**src/rtl/load_stall_ctrl.sv**
```systemverilog
// Load-use interlock: freezes PC and IF/ID, bubbles ID/EX, then runs a one-cycle MEM/WB replay window.
// Optional saturating bubble counter enabled by defining LOAD_STALL_PERF_CNT_EN.
module load_stall_ctrl #(
    parameter int STALL_CYCLES = 1,
    parameter int CNT_W        = 16
) (
    input  logic             clk,
    input  logic             rst,
    input  logic [1:0]       fwd_sel_a,
    input  logic [1:0]       fwd_sel_b,
    input  logic             rt_used,
    input  logic             branch_flush,
    output logic             pc_write,
    output logic             if_id_write,
    output logic             id_ex_bubble,
    output logic             stall_active,
    output logic             lmd_fwd_a,
    output logic             lmd_fwd_b,
    output logic [CNT_W-1:0] stall_count
);

    localparam logic [1:0] ST_RUN    = 2'd0;
    localparam logic [1:0] ST_STALL  = 2'd1;
    localparam logic [1:0] ST_REPLAY = 2'd2;

    localparam logic [1:0] REM_INIT = (STALL_CYCLES >= 2) ? 2'(STALL_CYCLES - 2) : 2'd0;

    logic [1:0] state_q, state_d;
    logic [1:0] rem_q, rem_d;
    logic       ha_q, ha_d;
    logic       hb_q, hb_d;
    logic       lmd_fwd_a_q, lmd_fwd_a_d;
    logic       lmd_fwd_b_q, lmd_fwd_b_d;
    logic       hit_a, hit_b, hazard, freeze;

    always_comb begin
        hit_a  = (fwd_sel_a == 2'b11);
        hit_b  = rt_used & (fwd_sel_b == 2'b11);
        hazard = hit_a | hit_b;
        // Flush wins over both a fresh hazard and an in-flight stall.
        freeze = ~branch_flush &
                 (((state_q == ST_RUN) & hazard) | (state_q == ST_STALL));

        state_d = state_q;
        rem_d   = rem_q;
        ha_d    = ha_q;
        hb_d    = hb_q;

        if (branch_flush) begin
            state_d = ST_RUN;
            rem_d   = 2'd0;
            ha_d    = 1'b0;
            hb_d    = 1'b0;
        end else begin
            case (state_q)
                ST_RUN: begin
                    if (hazard) begin
                        ha_d = hit_a;
                        hb_d = hit_b;
                        if (STALL_CYCLES == 1) begin
                            state_d = ST_REPLAY;
                        end else begin
                            state_d = ST_STALL;
                            rem_d   = REM_INIT;
                        end
                    end
                end
                ST_STALL: begin
                    if (rem_q == 2'd0) begin
                        state_d = ST_REPLAY;
                    end else begin
                        rem_d = rem_q - 2'd1;
                    end
                end
                ST_REPLAY: begin
                    state_d = ST_RUN;
                    ha_d    = 1'b0;
                    hb_d    = 1'b0;
                end
                default: begin
                    state_d = ST_RUN;
                    rem_d   = 2'd0;
                    ha_d    = 1'b0;
                    hb_d    = 1'b0;
                end
            endcase
        end

        // Registered so the load-data selects appear exactly in the REPLAY cycle.
        lmd_fwd_a_d = (state_d == ST_REPLAY) & ha_d;
        lmd_fwd_b_d = (state_d == ST_REPLAY) & hb_d;
    end

    always_ff @(posedge clk) begin
        if (rst) begin
            state_q     <= ST_RUN;
            rem_q       <= 2'd0;
            ha_q        <= 1'b0;
            hb_q        <= 1'b0;
            lmd_fwd_a_q <= 1'b0;
            lmd_fwd_b_q <= 1'b0;
        end else begin
            state_q     <= state_d;
            rem_q       <= rem_d;
            ha_q        <= ha_d;
            hb_q        <= hb_d;
            lmd_fwd_a_q <= lmd_fwd_a_d;
            lmd_fwd_b_q <= lmd_fwd_b_d;
        end
    end

    assign pc_write     = ~freeze;
    assign if_id_write  = ~freeze;
    assign id_ex_bubble = freeze;
    assign stall_active = freeze;
    assign lmd_fwd_a    = lmd_fwd_a_q;
    assign lmd_fwd_b    = lmd_fwd_b_q;

`ifdef LOAD_STALL_PERF_CNT_EN
    logic [CNT_W-1:0] cnt_q, cnt_d;

    always_comb begin
        cnt_d = cnt_q;
        if (freeze && (cnt_q != '1)) begin
            cnt_d = cnt_q + {{(CNT_W-1){1'b0}}, 1'b1};
        end
    end

    always_ff @(posedge clk) begin
        if (rst) begin
            cnt_q <= '0;
        end else begin
            cnt_q <= cnt_d;
        end
    end

    assign stall_count = cnt_q;
`else
    assign stall_count = '0;
`endif

endmodule

```
**config.mk**
```make
export PLATFORM = ihp-sg13g2
export DESIGN_NAME = load_stall_ctrl
export DESIGN_NICKNAME = d
export VERILOG_FILES = /design/src/rtl/load_stall_ctrl.sv
export SDC_FILE = /design/constraint.sdc
export NUM_CORES = 1
export LEC_CHECK = 0
export ABC_AREA = 0
export BUFFER_PORTS_ARGS = -buffer_cell sg13g2_buf_4
export CORE_AREA = 18 18 81 84
export DETAILED_ROUTE_END_ITERATION = 10
export DIE_AREA = 0 0 99 102
export SYNTH_ARGS = -nofsm -noshare
export SYNTH_HDL_FRONTEND = slang
export SYNTH_SLANG_ARGS = --single-unit
```
**constraint.sdc**
```tcl
create_clock -name clk -period 0.8 [get_ports clk]
set_clock_uncertainty 0.15 [all_clocks]
set_input_delay 0 -clock clk [delete_from_list [all_inputs] [get_ports clk]]
set_output_delay 0 -clock clk [all_outputs]
set_load 0.005 [all_outputs]
```
==> flow_summary.ini, run 1 <==
[run_status]
status = finished with violations
violations = hold timing, setup timing

[routing]
first_pass_iters = 4
viasPerCell = 4.72
wl_per_cell_um = 22.5
drt_iter0_drc = 10
wirelength_mm = 1.98
drc_errors = 0
route.metal3.wl_um = 910
wl_metal2_um = 993
vias = 415
ant_nets = 0
dr_wl_metal4_um = 73

[cells_and_area]
diodes = 0
post-route-cell-area_um2 = 1230
area_growth_pct = 42.3
layout.nets = 98
drive_above_1_share_pct = 33.0
final_util_pct = 30.8

[power_and_ir_drop]
switching_share_pct = 16.6
clkPwrFrac_pct = 20.0
pwr-share-comb_pct = 11.8
p_sw_mw = 0.133
powerDensity_nw_per_um2 = 652
power_frac_seq_pct = 68.1
p_int_mw = 0.672
p_total_mw = 0.805
vdd_ir_drop_max_uv = 4350
cellLeakagePower_nw = 180

[synth]
yosysSeqAreaShare_pct = 45.2
ys_top_cells_by_count = buf_1 (18), dfrbpq_1 (8), a21oi_1 (6)
synthTopCellsByArea = dfrbpq_1 (45%), buf_1 (15%), a21oi_1 (6.3%)
syn-cell-area_um2 = 867
yosysWarningCount = 1
synth_xor_area_share_pct = 0
synthCells = 61
synth-simple-area-share_pct = 22.2
synth_comb_area_leader = simple AND/OR/NAND/NOR gates
synth_flop_cell = dfrbpq_1
muxShareOfSynthArea_pct = 0
yosysMostFrequentCell = buf_1
ys_ff_latch = 8
yosys.area.top_type_share_pct = 45.2
avgSynthCellArea_um2 = 14.2
yosysTopAreaCell = dfrbpq_1
synth_compound_area_share_pct = 11.9
synth.distinct_cells = 22

[worst_setup_path]
worst-path-max-fanout = 2
cp.required_ns = 0.65
reg2reg_slack_ns = -0.11
crit_arrival_ns = 0.76
worstSetupPathType = reg -> out
cp-start-kind = flop
cp-end-kind = primary output
r2r_start = state_q[0]$_SDFF_PP0_
r2r_end = hb_q$_SDFF_PP0_
reg2reg_depth = 5

[timing]
slew_viol_final = 0
rsz0062_at_grt = true
drv_fanout = 0
maxSlewHeadroom_pct = 92.3
fin_crit_ns = 0.911
hold_ws_ns = -0.0734
tightest_slew_ns = 0.192
setup_viol = 11
hold_violations = 4
fin_crit_sh_pct = 114
max_freq_ghz = 1.10
fin_tns_setup_ns = -0.874
worst_slack_ns = -0.111

[floorplanning]
fp.dieW_um = 99
fp-row-count = 17
dieHeight_um = 102
taps = 0
die-area_um2 = 10100
coreArea_um2 = 4010
io_pins = 30
start_util_pct = 21.6

[clock_tree]
clock_latency_ns = 0.15
cts_buffer_depth = 2
cts_root_buf = buf_2
clkSinkCount = 8
cts.clk_slew.worst_paths_ns = 0.05
cts_made_buffers = 3
tritoncts = built
htree_levels = 1

[worst_hold_path]
hold_class = in -> reg
hold_path_depth = 3
hp-start = fwd_sel_a[0]
hold_end = ha_q$_SDFF_PP0_

[place]
port_buffers = 13
dp_hpwl_mm = 1.57
postPlaceCellArea_um2 = 1080
place.gp.congestion = 0.552

[grt]
antenna_found_initial = 0
first_global_vias = 440
grt_usage_pct = 2.98
gr-total-overflow = 0
grt_pass1_wl_mm = 3.05
grt_max_degree = 8

[flow_run]
cap_viol_max_count = 0
placed cells by master (no fill, tap or decap), types with 2 or more instances in the layout:
cell      netlist  final
a21oi_1         6      6
a22oi_1         2      2
buf_1          18      3
buf_2           0      4
buf_4           0     12
buf_8           1      3
dfrbpq_1        8      7
inv_1           2      2
nand2_1         4      3
nand3_1         2      2
nor2_2          1      2
nor2b_1         4      3
nor2b_2         1      2
nor3_2          0      2
tiehi           1      8
tielo           1     16
worst max-delay path, stage by stage (launching register included):
cell and delay, ns:
dfrbpq_2 0.20, a221oi_1 0.14, or3_1 0.17, buf_4 0.11
sequential cells by signal (all words and copies together), names as in the netlist:
name       cells
rem_q          2
lmd_fwd_b      1
state_q        2
ha_q           1
hb_q           1
lmd_fwd_a      1
power groups by stage:
stage                     clock network, mW  registers, mW  logic, mW
after floorplan                           0          0.556     0.0512
final                                 0.161          0.548     0.0954
after detailed placement                  0          0.556     0.0781
after CTS                             0.168          0.548     0.0907
after global placement                    0          0.556     0.0757
after global routing                  0.189          0.547      0.106
routing by layer:
layer / part of all wire, % / track usage (%)
Metal2: 50 / 7.10
Metal3: 46 / 5.02
Metal4: 3.7 / 0
Metal5: 0 / 0
logic make-up after synthesis:
group                  count (synthesis)
DFF                                    8
buffers and inverters                 21
AOI/OAI and AO/OA                     10
other                                  2
and+or+nand+nor                       20
through the flow:
stage | setup slack [ns] | hold slack, ns | std cells
finish | -0.111 | -0.0734 | 88
global route | -0.163 | -0.0772 | 88
CTS | -0.126 | -0.0827 | 88
detailed placement | -0.0378 | 0.0542 | 80
global placement | -0.00699 | 0.0470 | 80
floorplan | 0.0389 | -0.117 | 83
worst max-delay path by stage:
stage | slack (ns) | start | endpoint
floorplan | 0.04 | state_q[0]$_SDFF_PP0_ | hb_q$_SDFF_PP0_
global placement | -0.007 | rem_q[1]$_SDFFE_PP0P_ | lmd_fwd_a$_SDFF_PP0_
detailed placement | -0.04 | rem_q[1]$_SDFFE_PP0P_ | lmd_fwd_a$_SDFF_PP0_
CTS | -0.13 | state_q[0]$_SDFF_PP0_ | pc_write
global route | -0.16 | state_q[0]$_SDFF_PP0_ | pc_write
finish | -0.11 | state_q[0]$_SDFF_PP0_ | pc_write
area by class of cell:
type / instances / area [um^2]
inverters: 2 / 10.9
repair buffers: 21 / 307
tie cells: 24 / 174
fillers: 276 / 2780
clock buffers: 3 / 27.2
flip-flops and latches: 8 / 394
multi-input cells: 30 / 321
repair_timing:
item                                    4_1_cts  5_1_grt
hold endpoints to repair                      8        8
hold buffers                                  2        1
setup buffers                                 3        1
pin swaps                                     4        5
endpoints found under the setup margin        9       12
gates resized for setup                      11        6
(Power assumes the default switching activity.)
==> run 2: changes to the inputs <==
- SETUP_SLACK_MARGIN: default -> 0.05
- SLEW_MARGIN: default -> 30
==> run 2 against run 1 <==
Effect of this change: the run still ends with hold timing, setup timing unresolved; via count down 7.5%; routed wire length shrank 15%; sequential cell count is the same; largest power group unchanged; largest cell class unchanged; register-to-register slack improved by 0.08 ns; cell count is the same.
==> flow_summary.ini, run 2 (synthesis results as in run 1) <==
[cells_and_area]
drive_above_1_share_pct = 26.1
multi_input_area_um2 = 303
layout_commonest_cell = tielo
layout.nets = 98
num-fill-cells = 286
stdcell_count = 88
largestRegisters = rem_q x2, state_q x2
diodes = 0
area.sequential_um2 = 394
area_growth_pct = 34.5
final_util_pct = 29.1
post-route-cell-area_um2 = 1170
final_cell_mix = tielo (16), buf_4 (13), tiehi (8)

[clock_tree]
clock_latency_ns = 0.15
htree_levels = 1
postCtsHoldBufs = 1
cts.clk_slew.worst_paths_ns = 0.05
tritoncts = built
cts_root_buf = buf_2
cts_made_buffers = 3
cts_buffer_depth = 2
clkSinkCount = 8

[floorplanning]
die-area_um2 = 10100
fp-row-count = 17
fp.dieW_um = 99
taps = 0
io_pins = 30
start_util_pct = 21.6
dieHeight_um = 102
coreArea_um2 = 4010

[worst_setup_path]
crit_arrival_ns = 0.71
worstSetupPathType = reg -> out
crit_buf_inv = 2
crit_path_end = id_ex_bubble
crit_path_top_delay_cell = dfrbpq_2
worst-path-max-fanout = 2
critPathTopFamily = buffers and inverters
crit_chain = a221oi_1, buf_1, nor3_2, buf_4
startpoint = state_q[0]$_SDFF_PP0_
crit_cells = 4
cp-start-kind = flop
reg2reg_slack_ns = -0.03
reg2reg_depth = 4
slowest_delay_ns = 0.19
cp-end-kind = primary output
cp.required_ns = 0.65
r2r_start = state_q[0]$_SDFF_PP0_
r2r_end = hb_q$_SDFF_PP0_

[run_status]
violations = hold timing, setup timing
status = finished with violations

[routing]
drc_errors = 0
first_pass_iters = 3
wl_per_cell_um = 19.1
drt_iter0_drc = 20
vias = 384
ant_nets = 0
viasPerCell = 4.36
wirelength_mm = 1.68

[power_and_ir_drop]
powerDensity_nw_per_um2 = 678
vdd_ir_drop_max_uv = 3540
cellLeakagePower_nw = 180

[place]
dp_cells = 82
port_buffers = 13
place.gp.congestion = 0.511
dp_hpwl_mm = 1.46
postPlaceCellArea_um2 = 1100

[grt]
grt_usage_pct = 2.51
grt_pass1_wl_mm = 2.66
grt_max_degree = 8
first_global_vias = 425
antenna_found_initial = 0
gr-total-overflow = 0

[worst_hold_path]
hold_class = in -> reg

[timing]
hold_violations = 8
tightest_slew_ns = 0.189
fin_crit_ns = 0.865
hold_ws_ns = -0.105
rsz0062_at_grt = true
maxSlewHeadroom_pct = 92.5
setup_viol = 10
slew_viol_final = 0
drv_fanout = 0
worst_slack_ns = -0.0650
fin_crit_sh_pct = 108
max_freq_ghz = 1.16

[flow_run]
cap_viol_max_count = 0
## run 2: cell count changes in the layout (fill, tap and decap cells not counted), sizes merged
cell / change
buf: +1
dlygate4sd2: -1
## run 2: what timing repair did
| action | CTS | global route |
|---|---|---|
| endpoints found under the setup margin | 11 | 11 |
| endpoints found under the hold margin | 8 | 8 |
| resized for setup | 2 | 1 |
| setup buffers | 2 | 0 |
| pin swaps | 1 | 1 |
## run 2: routing by layer
metal	share of wire, %	track usage (%)	vias up	wire (um)
Metal1	-	-	218	-
Metal2	46	5.08	164	776
Metal3	53	4.94	2	894
Metal4	0.30	0	0	5
Metal5	0	0	-	0
## run 2: where the power goes
group	total [mW]	internal, mW	switching [mW]
sequential	0.548	0.547	0.00149
clock	0.157	0.0741	0.0823
combinational	0.0860	0.0456	0.0404
## run 2: worst min-delay path: cells and delay by family
family	cells	cell delay, ns
buffers and inverters	1	0.07
AO/OA/AOI/OAI	1	0.03
AND/OR/NAND/NOR	2	0.08
## run 2: through the flow
step                setup slack, ns  setup TNS (ns)  hold WS, ns  total power [mW]
floorplan                    0.0530               0       -0.117             0.608
global placement            -0.0211         -0.0211       0.0474             0.632
detailed placement         0.000885               0       0.0550             0.633
CTS                          -0.104          -0.807       -0.108             0.794
global route                 -0.126           -1.00       -0.113             0.827
finish                      -0.0650          -0.369       -0.105             0.791
## run 2: how the worst min path moves through the flow
stage                            start                    end  slack [ns]  depth (start not counted)
final                              rst  rem_q[1]$_SDFFE_PP0P_       -0.10                          4
after global routing               rst  rem_q[1]$_SDFFE_PP0P_       -0.11                          4
after CTS                          rst  rem_q[1]$_SDFFE_PP0P_       -0.11                          4
after detailed placement  branch_flush           stall_active        0.06                          3
after global placement    branch_flush           id_ex_bubble        0.05                          3
after floorplan           branch_flush           id_ex_bubble       -0.12                          1
## run 2: cell type report
type                            count  area share [%]
Clock buffer                        3            2.33
Inverter                            2           0.933
Multi-Input combinational cell     30            26.0
Sequential cell                     8            33.7
Tie cell                           24            14.9
Timing Repair Buffer               21            22.1
==> run 3: changes to the inputs <==
==> constraint.sdc (replaced) <==
create_clock -name clk -period 0.8 [get_ports clk]
set_clock_uncertainty 0.15 [all_clocks]
set_input_delay 0.04 -clock clk [delete_from_list [all_inputs] [get_ports clk]]
set_output_delay 0.04 -clock clk [all_outputs]
set_load 0.005 [all_outputs]
==> run 3 against run 2 <==
Effect of this change: the flow still finishes with violations (hold timing, setup timing); highest routed layer unchanged; first-iteration DRC count increased by 80%; critical path type unchanged; non-clock buffer count decreased by 1; register-to-register slack got worse by 0.06 ns; largest cell class unchanged; global-route usage increased by 0.073 points; critical endpoint is now pc_write; clock power about the same; sequential cell count unchanged; sequential share of layout area decreased by 1.4 points; largest power group unchanged; core utilization increased by 1.2 points; die area unchanged; combinational power increased by 2%; critical path depth decreased by 1.
==> flow_summary.ini, run 3 (synthesis results as in run 1) <==
[place]
place.gp.congestion = 0.510
port_buffers = 13
postPlaceCellArea_um2 = 1090
dp_hpwl_mm = 1.46
dp_cells = 81

[worst_setup_path]
worst-path-max-fanout = 2
crit_arrival_ns = 0.72
startpoint = state_q[0]$_SDFF_PP0_
crit_path_top_delay_cell = dfrbpq_2
r2r_start = state_q[0]$_SDFF_PP0_
slowest_delay_ns = 0.19
crit_chain = a221oi_1, or3_1, buf_4
worstSetupPathType = reg -> out
cp.required_ns = 0.61
cp-start-kind = flop
cp-end-kind = primary output

[floorplanning]
fp.dieW_um = 99
start_util_pct = 21.6
taps = 0
die-area_um2 = 10100
coreArea_um2 = 4010
io_pins = 30
fp-row-count = 17
dieHeight_um = 102

[clock_tree]
cts_root_buf = buf_2
clock_latency_ns = 0.15
tritoncts = built
cts_buffer_depth = 2
htree_levels = 1
cts_made_buffers = 3
clkSinkCount = 8
cts.clk_slew.worst_paths_ns = 0.05

[worst_hold_path]
hold_class = in -> reg
hp-start = rst

[grt]
antenna_found_initial = 0
grt_pass1_wl_mm = 2.71
grt_usage_pct = 2.59
grt_max_degree = 7
first_global_vias = 430
gr-total-overflow = 0

[timing]
maxSlewHeadroom_pct = 93.5
rsz0062_at_grt = true
worst_slack_ns = -0.108
fin_tns_setup_ns = -0.775
tightest_slew_ns = 0.164
setup_viol = 11
hold_ws_ns = -0.0615
drv_fanout = 0
slew_viol_final = 0
hold_violations = 8
max_freq_ghz = 1.10
fin_crit_ns = 0.908
fin_crit_sh_pct = 114

[cells_and_area]
stdcell_count = 87
largestRegisters = rem_q x2, state_q x2
post-route-cell-area_um2 = 1220
drive_above_1_share_pct = 34.5
num-fill-cells = 277
diodes = 0
layout.nets = 97
layout_commonest_cell = tielo
area_growth_pct = 40.2
final_cell_mix = tielo (16), buf_4 (12), tiehi (8)
final_util_pct = 30.3

[routing]
drt_iter0_drc = 36
wl_per_cell_um = 20.2
route.metal3.wl_um = 884
ant_nets = 0
dr_wl_metal4_um = 41
first_pass_iters = 4
wirelength_mm = 1.76
viasPerCell = 4.53
wl_metal2_um = 830
drc_errors = 0
vias = 394

[power_and_ir_drop]
powerDensity_nw_per_um2 = 651
cellLeakagePower_nw = 179
vdd_ir_drop_max_uv = 2310

[run_status]
status = finished with violations
violations = hold timing, setup timing

[flow_run]
cap_viol_max_count = 0
-- run 3: path summary, 6_finish.rpt --
path / endpoint / slack [ns] / depth (start not counted)
max: pc_write / -0.11 / 3
min: rem_q[0]$_SDFFE_PP0P_ / -0.06 / 3
max reg2reg: hb_q$_SDFF_PP0_ / -0.09 / 5
min reg2reg: hb_q$_SDFF_PP0_ / 0.16 / 2
-- run 3: routing by layer --
| metal | track usage [%] | part of all wire, % | up-vias |
|---|---|---|---|
| Metal5 | 0 | 0 | - |
| Metal4 | 0 | 2.3 | 0 |
| Metal2 | 5.69 | 47 | 168 |
| Metal3 | 4.72 | 50 | 10 |
| Metal1 | - | - | 216 |
-- run 3: area by class of cell --
cell class | count | area [um^2] | share of cell area [%]
flip-flops and latches | 8 | 394 | 32.4
multi-input cells | 30 | 327 | 26.9
repair buffers | 20 | 281 | 23.1
tie cells | 24 | 174 | 14.3
clock buffers | 3 | 27.2 | 2.24
inverters | 2 | 12.7 | 1.04
-- run 3: worst max-delay path: cells and delay by family, from the launching register on --
family	cells	cell delay (ns)
buf+inv	1	0.10
flops	1	0.19
simple gates	1	0.15
compound gates	1	0.12
-- run 3: where the power goes --
part | internal, mW | total (mW) | switching [mW]
Clock | 0.0740 | 0.154 | 0.0795
Sequential | 0.547 | 0.550 | 0.00276
Combinational | 0.0460 | 0.0876 | 0.0416
-- run 3: metrics by stage --
step                      total power, mW  worst slack [ns]
final                               0.791            -0.108
after detailed placement            0.634           -0.0330
after floorplan                     0.608            0.0530
after global placement              0.632          -0.00781
after CTS                           0.789            -0.155
after global routing                0.833            -0.175
-- run 3: timing repair --
item | 4_1_cts | 5_1_grt
resized for setup | 2 | 11
endpoints found under the hold margin | 8 | 8
cloned | 0 | 0
pin swaps | 2 | 6
setup buffers | 1 | 2
endpoints found under the setup margin | 11 | 11
